===== src/rtl/cache_pkg.sv =====
// Shared types and constants for the 2-way cache controller.
// FSM encoding, line-status bit positions and tag-width helper.
package cache_pkg;

  typedef enum logic [1:0] {
    S_IDLE      = 2'd0,
    S_COMPARE   = 2'd1,
    S_WRITEBACK = 2'd2,
    S_ALLOCATE  = 2'd3
  } state_t;

  localparam int META_W    = 2;
  localparam int VALID_BIT = 0;
  localparam int DIRTY_BIT = 1;

  function automatic int tag_w(
    input int addr_w,
    input int idx_w,
    input int off_w
  );
    return addr_w - idx_w - off_w;
  endfunction

endpackage


===== src/rtl/cache_way_array.sv =====
// One way of the cache: per-set valid/dirty status plus tag and data.
// Status bits reset asynchronously; tag and data arrays are not cleared.
module cache_way_array
  import cache_pkg::*;
#(
  parameter int IDX_W  = 5,
  parameter int TAG_W  = 25,
  parameter int DATA_W = 32
) (
  input  logic              clk,
  input  logic              rst_n,
  input  logic [IDX_W-1:0]  idx,
  output logic [TAG_W-1:0]  rd_tag,
  output logic [DATA_W-1:0] rd_data,
  output logic              rd_valid,
  output logic              rd_dirty,
  input  logic              meta_we,
  input  logic [META_W-1:0] meta_wd,
  input  logic              tag_we,
  input  logic [TAG_W-1:0]  wr_tag,
  input  logic              data_we,
  input  logic [DATA_W-1:0] wr_data
);

  localparam int SETS = 2**IDX_W;

  logic [SETS-1:0]   valid_q;
  logic [SETS-1:0]   dirty_q;
  logic [TAG_W-1:0]  tag_q  [SETS];
  logic [DATA_W-1:0] data_q [SETS];

  always_ff @(posedge clk or negedge rst_n) begin
    if (!rst_n) begin
      valid_q <= '0;
      dirty_q <= '0;
    end else if (meta_we) begin
      valid_q[idx] <= meta_wd[VALID_BIT];
      dirty_q[idx] <= meta_wd[DIRTY_BIT];
    end
  end

  always_ff @(posedge clk) begin
    if (tag_we)
      tag_q[idx] <= wr_tag;
    if (data_we)
      data_q[idx] <= wr_data;
  end

  assign rd_valid = valid_q[idx];
  assign rd_dirty = dirty_q[idx];
  assign rd_tag   = tag_q[idx];
  assign rd_data  = data_q[idx];

endmodule


===== src/rtl/cache_controller_2way.sv =====
// 2-way set-associative write-back/write-allocate cache controller.
// Define CACHE_STATS_EN to enable the hit/miss counters.
module cache_controller_2way
  import cache_pkg::*;
#(
  parameter int ADDR_W   = 32,
  parameter int DATA_W   = 32,
  parameter int OFFSET_W = 2,
  parameter int IDX_W    = 5
) (
  input  logic              iCLK,
  input  logic              iRST_n,
  input  logic [ADDR_W-1:0] cpu2cache_addr,
  input  logic [DATA_W-1:0] cpu2cache_data_in,
  input  logic              cpu2cache_rw,
  input  logic              cpu2cache_valid,
  output logic [DATA_W-1:0] cache2cpu_data_out,
  output logic              cache2cpu_ready,
  output logic [ADDR_W-1:0] cache2mem_addr,
  output logic [DATA_W-1:0] cache2mem_data_out,
  output logic              cache2mem_MemWrite,
  output logic              cache2mem_MemRead,
  input  logic [DATA_W-1:0] mem2cache_data_in,
  input  logic              mem2cache_ready,
  output logic [31:0]       hit_cnt,
  output logic [31:0]       miss_cnt
);

  localparam int TAG_W  = tag_w(ADDR_W, IDX_W, OFFSET_W);
  localparam int SETS   = 2**IDX_W;
  localparam int LINE_W = ADDR_W - OFFSET_W;

  state_t state_q, state_d;

  logic [LINE_W-1:0] line_q;
  logic [DATA_W-1:0] wdata_q;
  logic              rw_q;
  logic              victim_q;
  logic [SETS-1:0]   lru_q;

  logic [IDX_W-1:0]  idx;
  logic [TAG_W-1:0]  req_tag;

  logic [TAG_W-1:0]  way_tag  [2];
  logic [DATA_W-1:0] way_data [2];
  logic [1:0]        way_valid;
  logic [1:0]        way_dirty;
  logic [1:0]        hit;
  logic              hit_any;
  logic              hit_way;
  logic              miss_way;

  logic [1:0]        meta_we;
  logic [1:0]        tag_we;
  logic [1:0]        data_we;
  logic [META_W-1:0] meta_wd;
  logic [DATA_W-1:0] wr_data;

  // Byte-offset bits never select anything in a one-word line.
  logic unused_off;
  assign unused_off = ^cpu2cache_addr[OFFSET_W-1:0];

  assign idx     = line_q[IDX_W-1:0];
  assign req_tag = line_q[LINE_W-1 -: TAG_W];

  cache_way_array #(
    .IDX_W  (IDX_W),
    .TAG_W  (TAG_W),
    .DATA_W (DATA_W)
  ) u_way0 (
    .clk      (iCLK),
    .rst_n    (iRST_n),
    .idx      (idx),
    .rd_tag   (way_tag[0]),
    .rd_data  (way_data[0]),
    .rd_valid (way_valid[0]),
    .rd_dirty (way_dirty[0]),
    .meta_we  (meta_we[0]),
    .meta_wd  (meta_wd),
    .tag_we   (tag_we[0]),
    .wr_tag   (req_tag),
    .data_we  (data_we[0]),
    .wr_data  (wr_data)
  );

  cache_way_array #(
    .IDX_W  (IDX_W),
    .TAG_W  (TAG_W),
    .DATA_W (DATA_W)
  ) u_way1 (
    .clk      (iCLK),
    .rst_n    (iRST_n),
    .idx      (idx),
    .rd_tag   (way_tag[1]),
    .rd_data  (way_data[1]),
    .rd_valid (way_valid[1]),
    .rd_dirty (way_dirty[1]),
    .meta_we  (meta_we[1]),
    .meta_wd  (meta_wd),
    .tag_we   (tag_we[1]),
    .wr_tag   (req_tag),
    .data_we  (data_we[1]),
    .wr_data  (wr_data)
  );

  assign hit[0]   = way_valid[0] && (way_tag[0] == req_tag);
  assign hit[1]   = way_valid[1] && (way_tag[1] == req_tag);
  assign hit_any  = |hit;
  assign hit_way  = hit[1];
  // Fill an empty way before evicting; otherwise the LRU way goes.
  assign miss_way = !way_valid[0] ? 1'b0 :
                    !way_valid[1] ? 1'b1 : lru_q[idx];

  always_ff @(posedge iCLK or negedge iRST_n) begin
    if (!iRST_n)
      state_q <= S_IDLE;
    else
      state_q <= state_d;
  end

  always_comb begin
    state_d = state_q;
    unique case (state_q)
      S_IDLE:
        if (cpu2cache_valid)
          state_d = S_COMPARE;
      S_COMPARE:
        if (hit_any)
          state_d = S_IDLE;
        else if (way_dirty[miss_way])
          state_d = S_WRITEBACK;
        else
          state_d = S_ALLOCATE;
      S_WRITEBACK:
        if (mem2cache_ready)
          state_d = S_ALLOCATE;
      S_ALLOCATE:
        if (mem2cache_ready)
          state_d = S_COMPARE;
      default:
        state_d = S_IDLE;
    endcase
  end

  always_comb begin
    cache2mem_MemRead  = 1'b0;
    cache2mem_MemWrite = 1'b0;
    cache2mem_addr     = '0;
    cache2mem_data_out = '0;
    meta_we            = '0;
    tag_we             = '0;
    data_we            = '0;
    meta_wd            = '0;
    wr_data            = wdata_q;
    unique case (state_q)
      S_COMPARE:
        if (hit_any && rw_q) begin
          meta_we[hit_way]   = 1'b1;
          data_we[hit_way]   = 1'b1;
          meta_wd[VALID_BIT] = 1'b1;
          meta_wd[DIRTY_BIT] = 1'b1;
        end
      S_WRITEBACK: begin
        cache2mem_MemWrite = 1'b1;
        cache2mem_addr     = {way_tag[victim_q], idx,
                              {OFFSET_W{1'b0}}};
        cache2mem_data_out = way_data[victim_q];
        if (mem2cache_ready) begin
          meta_we[victim_q]  = 1'b1;
          meta_wd[VALID_BIT] = 1'b1;
        end
      end
      S_ALLOCATE: begin
        cache2mem_MemRead = 1'b1;
        cache2mem_addr    = {req_tag, idx, {OFFSET_W{1'b0}}};
        if (mem2cache_ready) begin
          meta_we[victim_q]  = 1'b1;
          tag_we[victim_q]   = 1'b1;
          data_we[victim_q]  = 1'b1;
          meta_wd[VALID_BIT] = 1'b1;
          wr_data            = mem2cache_data_in;
        end
      end
      default: ;
    endcase
  end

  always_ff @(posedge iCLK or negedge iRST_n) begin
    if (!iRST_n) begin
      line_q             <= '0;
      wdata_q            <= '0;
      rw_q               <= 1'b0;
      victim_q           <= 1'b0;
      lru_q              <= '0;
      cache2cpu_ready    <= 1'b0;
      cache2cpu_data_out <= '0;
    end else begin
      cache2cpu_ready <= 1'b0;
      unique case (state_q)
        S_IDLE:
          if (cpu2cache_valid) begin
            line_q  <= cpu2cache_addr[ADDR_W-1:OFFSET_W];
            wdata_q <= cpu2cache_data_in;
            rw_q    <= cpu2cache_rw;
          end
        S_COMPARE:
          if (hit_any) begin
            cache2cpu_ready <= 1'b1;
            lru_q[idx]      <= ~hit_way;
            if (!rw_q)
              cache2cpu_data_out <= way_data[hit_way];
          end else begin
            victim_q <= miss_way;
          end
        default: ;
      endcase
    end
  end

`ifdef CACHE_STATS_EN
  // Post-fill re-compare completes a request already counted as a miss.
  logic refill_q;

  always_ff @(posedge iCLK or negedge iRST_n) begin
    if (!iRST_n) begin
      refill_q <= 1'b0;
      hit_cnt  <= '0;
      miss_cnt <= '0;
    end else begin
      if (state_q == S_ALLOCATE && mem2cache_ready)
        refill_q <= 1'b1;
      else if (state_q == S_COMPARE)
        refill_q <= 1'b0;
      if (state_q == S_COMPARE) begin
        if (!hit_any)
          miss_cnt <= miss_cnt + 32'd1;
        else if (!refill_q)
          hit_cnt <= hit_cnt + 32'd1;
      end
    end
  end
`else
  assign hit_cnt  = '0;
  assign miss_cnt = '0;
`endif

endmodule


===== config.mk =====
export PLATFORM = ihp-sg13g2
export DESIGN_NAME = cache_controller_2way
export DESIGN_NICKNAME = d
export VERILOG_FILES = /design/src/rtl/cache_pkg.sv /design/src/rtl/cache_way_array.sv /design/src/rtl/cache_controller_2way.sv
export SDC_FILE = /design/constraint.sdc
export NUM_CORES = 2
export LEC_CHECK = 0
export BUFFER_PORTS_ARGS = -buffer_cell sg13g2_buf_1
export CELL_PAD_IN_SITES_DETAIL_PLACEMENT = 1
export CELL_PAD_IN_SITES_GLOBAL_PLACEMENT = 1
export CORE_MARGIN = 20
export CORE_UTILIZATION = 55
export CTS_CLUSTER_DIAMETER = 150
export DETAILED_ROUTE_END_ITERATION = 16
export GPL_ROUTABILITY_DRIVEN = 0
export HOLD_SLACK_MARGIN = 0.02
export PLACE_DENSITY_LB_ADDON = 0.12
export SYNTH_ARGS = -nofsm -noshare
export SYNTH_HDL_FRONTEND = slang
export SYNTH_HIERARCHICAL = 1
export SYNTH_SLANG_ARGS = --single-unit

===== constraint.sdc =====
create_clock -name iCLK -period 9.5 [get_ports iCLK]
set_input_delay 1.9 -clock iCLK [delete_from_list [all_inputs] [get_ports iCLK]]
set_output_delay 1.9 -clock iCLK [all_outputs]
set_load 0.03 [all_outputs]

### After elaboration in Yosys (flattened, before gate mapping)

Memories as Yosys holds them, arrays and structs flattened.
Cells that the tools add are included.

* flip-flop bits (word level): 259
* RAM bits: 3648
* bits of input ports: 101
* output and inout bits: 163
* logic and storage cells: 117
* memories: 4

* order comparisons: 9
* equal/unequal tests: 8
* muxes and demuxes: 65
* bitwise operators: 5
* reduce and logical (&&, ||, !) cells: 14

Memories
* u_way0.data_q: depth 32, width 32, rd ports 1, clocked after memory_dff 0, wr ports 1, line cache_way_array.sv:30 `logic [DATA_W-1:0] data_q [SETS];`
* u_way1.data_q: depth 32, width 32, rd ports 1, clocked after memory_dff 0, wr ports 1, line cache_way_array.sv:30
* u_way0.tag_q: depth 32, width 25, rd ports 1, clocked after memory_dff 0, wr ports 1, line cache_way_array.sv:29 `logic [TAG_W-1:0] tag_q [SETS];`
* u_way1.tag_q: depth 32, width 25, rd ports 1, clocked after memory_dff 0, wr ports 1, line cache_way_array.sv:29

Operators with widths (number)
* 2-to-1 mux 32 bit: 9
* bitwise mux 32 bit: 5
* 2-to-1 mux 25 bit: 3
* one-hot mux 32 bit (2 select lines): 1
* == test 25 bit: 2
* 2-to-1 mux 1 bit: 27
* binary-select mux 1 bit (select 5 bit): 5
* 2-to-1 mux 2 bit: 8
* one-hot mux 2 bit (2 select lines): 2
* one-hot mux 2 bit (4 select lines): 1
* logical AND 1 bit: 6
* < comparator 1 x 2 -> 1 bit, second input constant: 3
* < comparator 5 x 6 -> 1 bit, second input constant: 1
* inequality test 2 bit, second input constant: 3
* AND reduction 2 bit: 3
* AND reduction 3 bit: 2
* demux 1 bit (select 5 bit): 1
* >= comparator 5 x 1 -> 1 bit, second input constant: 1
* == test 2 bit, second input constant: 2
* >= comparator 2 bit, second input constant: 2
* NOT 1 -> 2 bit: 2
* OR reduction 2 bit: 2
* NOT 1 bit: 3
* demux 1 bit (select 1 bit): 2
* 4 further kinds: 5

### Logic depth before layout (Yosys ltp)

* depth in word-level cells: 11
* mapped depth: 27
* gate-level depth less buffers: 14

### Hierarchy

Netlist, hierarchy kept.

By module, submodules not included
* cache_way_array at u_way0: times used 1, cells each 6895, area each 170585.8 um2
* cache_way_array at u_way1: times used 1, cells each 6902, area each 170473.5 um2
* cache_controller_2way: times used 1, cells each 902, area each 15184.6 um2

### Worst setup path after synthesis

OpenSTA, ideal clock, no wires.

* path kind: reg2out
* from: register line_q[1]
* to: output port cache2mem_addr[20]
* arrival: 1.523 ns
* path slack: 6.077 ns
* stages on the path, launching flop included: 14
* path buffers: 5
* cell sequence: dfrbpq_1 buf_8 buf_16 buf_16 buf_16 buf_16 mux2_1 a22oi_1 nand3_1 or4_1 mux2_1 nor2_1 a21oi_1 and2_1

RTL lines
* from (decl): line cache_controller_2way.sv:35 `logic [LINE_W-1:0] line_q;`
* from (signal assigned): line cache_controller_2way.sv:202 `line_q <= cpu2cache_addr[ADDR_W-1:OFFSET_W];`
* to (decl): line cache_controller_2way.sv:19 `output logic [ADDR_W-1:0] cache2mem_addr,`

==> impl_metrics.ini <==
[sta]
setup_ws_ns = 1.923
setup_violations = 0
fin_crit_sh_pct = 79.76
grt_setup_unrepaired = false
setup_tns_ns = 0
max_slew.worst_pin.slew_ns = 1.175
min_period_ns = 7.577
slew_violations = 0
timing.fmax_mhz = 132.0
hold_viol_final = 0
slew_headroom_pct = 53.14
skew_ns = 0.03268
drv_fanout = 6

[clock_network]
h-tree-depth = 7
clock-sinks = 3907
cts_tree = done
cts_buffers = 686
cts_resized = 0
clkTransAtPathRegs_ns = 0.03
ctsHoldBuffers = 0
postCtsSetupBuffers = 0
clockBufferDepth = 5
clk_latency_ns = 0.57
root_buffer = buf_16

[power_and_ir_drop]
leakage_nw = 16150
ir_worst_vdd_mv = 2.653
powerDensity_mw_per_mm2 = 145.0

[die]
initial_core_util_pct = 55.26
die_x_um = 844.8
coreArea_mm2 = 0.6447
rows = 212
taps = 0
top_level_ports = 264
dieArea_mm2 = 0.7137
die_h_um = 844.8

[global_routing]
overflow = 0
grt_max_degree = 17
grt_pass1_wl_um = 1174000
grt_usage_pct = 14.45
grt_antenna_before_repair = 8
grt_pass1_vias = 134422

[synthesis]
syn_inst = 14699
postSynthAreaPerCell_um2 = 24.24
synth.cell_area_mm2 = 0.3562
synth_comb_area_leader = multiplexers
ys_warn_count = 5
ys_seq_elements = 3907
yosys.cell_types.count = 41
yosys.area_share.simple_pct = 7.903
synth_compound_area_share_pct = 0.3940
synth_xor_area_share_pct = 0.1874
muxShareOfSynthArea_pct = 29.82
yosysSeqAreaShare_pct = 53.73

[worst_setup_path]
crit_family = simple AND/OR/NAND/NOR gates
cpMostUsedCell = buf_1
worst-setup-path-type = register to register
crit_slowest_cell = nor2_1
cp-end-kind = register
cp_cell_sequence = buf_1, buf_1, buf_1, nor2b_1, buf_1, buf_1, buf_1, nand3_1, nand4_1, or4_1, xnor2_1, nand4_1, nor4_1, nand4_1, nor2_1, or2_1, nand3_1, nor2_1, buf_1, mux2_1
cp_num_buf_inv = 7
crit_path_max_fanout = 8
slowest_delay_ns = 0.92
arrival_ns = 8.01
crit_required_ns = 9.93
worstSetupStartpointType = register

[min_path]
hold_class = register to register

[drt]
wl_metal3_um = 393000
wl_metal2_um = 410600
detail-route-antenna-nets = 0
maxUsedRoutingLayer = Metal5
wl_um = 824400
drt-vias-per-instance = 6.271
wl_per_cell_um = 41.93
drc_errors = 0
drtIter0Drc = 6448
metal4WireLength_um = 19760
num_vias = 123298
first_pass_iters = 5

[cells_and_area]
fill_cells = 35717
final_nets = 19724
area_delta_synth_final_pct = 13.34
layout.cells.non_filler = 19663
drive_gt1_share_pct = 4.459
fin_area_mm2 = 0.4038

[placement]
post-place-ws_ns = 2.111
dpl_cell_area_mm2 = 0.3715
dp_hpwl_um = 619800
dpl.cell_count = 18935
portBuffers = 195

[run_status]
violations = fanout limit
outcome = finished, violations left

[job]
cap_violations = 0
placed cells by master (no fill, tap or decap), types with 64 or more instances in the layout:
master,count
nor2_2,88
nor2_1,95
a21oi_1,90
dfrbpq_1,3907
mux2_1,5841
nand4_1,473
tielo,66
buf_16,710
nand2_1,325
or4_1,119
nand3_1,1701
and2_1,64
buf_1,2245
tiehi,3648
cells by family after synthesis:
logic type      Yosys count
compound gates          149
xor+xnor                 46
buf+inv                1763
flops                  3907
mux                    5848
other cells               3
simple gates           2983
synthesized netlist by cell type, drive strengths merged:
cell	instances	area, µm²
a21o	1	12.70
a21oi	92	845.5
a22oi	21	227.8
and2	65	591.5
and3	1	12.70
and4	2	29.03
buf	1755	28330
dfrbpq	3907	191400
inv	8	43.55
mux2	5842	106000
mux4	6	228.6
nand2	342	2544
nand2b	37	362.9
nand3	1701	15430
nand3b	1	12.70
nand4	473	5149
nor2	183	1647
nor2b	23	252.2
nor3	10	97.98
nor4	14	185.1
o21ai	35	317.5
or2	12	110.7
or4	119	1727
tiehi	2	14.52
tielo	1	7.258
xnor2	33	479.0
xor2	13	188.7
path summary, 6_finish.rpt:
kind,start,endpoint,slack (ns),cells past startpoint
min in group asynchronous,iRST_n,state_q[1]$_DFFE_PN0P_,2.26,2
setup reg to reg,line_q[0]$_DFFE_PN0P_,u_way1/data_q[27][19]$_DFFE_PP_,1.92,20
hold / removal,lru_q[22]$_DFFE_PN0P_,lru_q[22]$_DFFE_PN0P_,0.29,2
max in group asynchronous,iRST_n,wdata_q[8]$_DFFE_PN0P_,5.64,8
setup / recovery,line_q[0]$_DFFE_PN0P_,u_way1/data_q[27][19]$_DFFE_PP_,1.92,20
hold reg to reg,lru_q[22]$_DFFE_PN0P_,lru_q[22]$_DFFE_PN0P_,0.29,2
worst register-to-register path, stage by stage, from the launching register on:
cell and delay [ns]:
dfrbpq_1 0.29, buf_1 0.19, buf_1 0.20, buf_1 0.25
nor2b_1 0.78, buf_1 0.41, buf_1 0.20, buf_1 0.20
nand3_1 0.11, nand4_1 0.06, or4_1 0.28, xnor2_1 0.21
nand4_1 0.17, nor4_1 0.28, nand4_1 0.63, nor2_1 0.54
or2_1 0.28, nand3_1 0.67, nor2_1 0.93, buf_1 0.52
mux2_1 0.26
where the power goes:
part / switching, mW / internal [mW] / total, mW
sequential: 1.32 / 27.4 / 28.7
clock: 5.35 / 10.9 / 16.2
combinational: 7.98 / 5.65 / 13.6
flip-flops by register name (all words and copies together) (netlist names), 800 cells and up:
signal	cells
u_way0/data_q	1024
u_way1/data_q	1024
u_way0/tag_q	800
u_way1/tag_q	800
layer usage:
layer	GRT usage, %	vias to the layer above
Metal1	-	62028
Metal2	32.65	59239
Metal3	25.25	1994
Metal4	0.4462	37
Metal5	0.05223	-
per-stage QoR:
step,power [mW],utilization (%),hold WS (ns)
after floorplan,39.15,-,0.2609
after global placement,41.99,57.62,0.2699
after detailed placement,42.28,57.62,0.2746
after CTS,58.45,62.62,0.2812
after global routing,60.44,62.62,0.2984
final,58.56,62.63,0.2872
area by class of cell:
cell class,instances,area [µm²],share of cell area [%]
Tie cell,3714,26950,6.676
Inverter,8,43.55,0.01078
Multi-Input combinational cell,9026,136500,33.79
Clock buffer,710,32210,7.976
Timing Repair Buffer,2280,16620,4.115
Sequential cell,3907,191400,47.40
Antenna cell,18,97.98,0.02427
No activity file was read; power rests on OpenSTA's default activity.
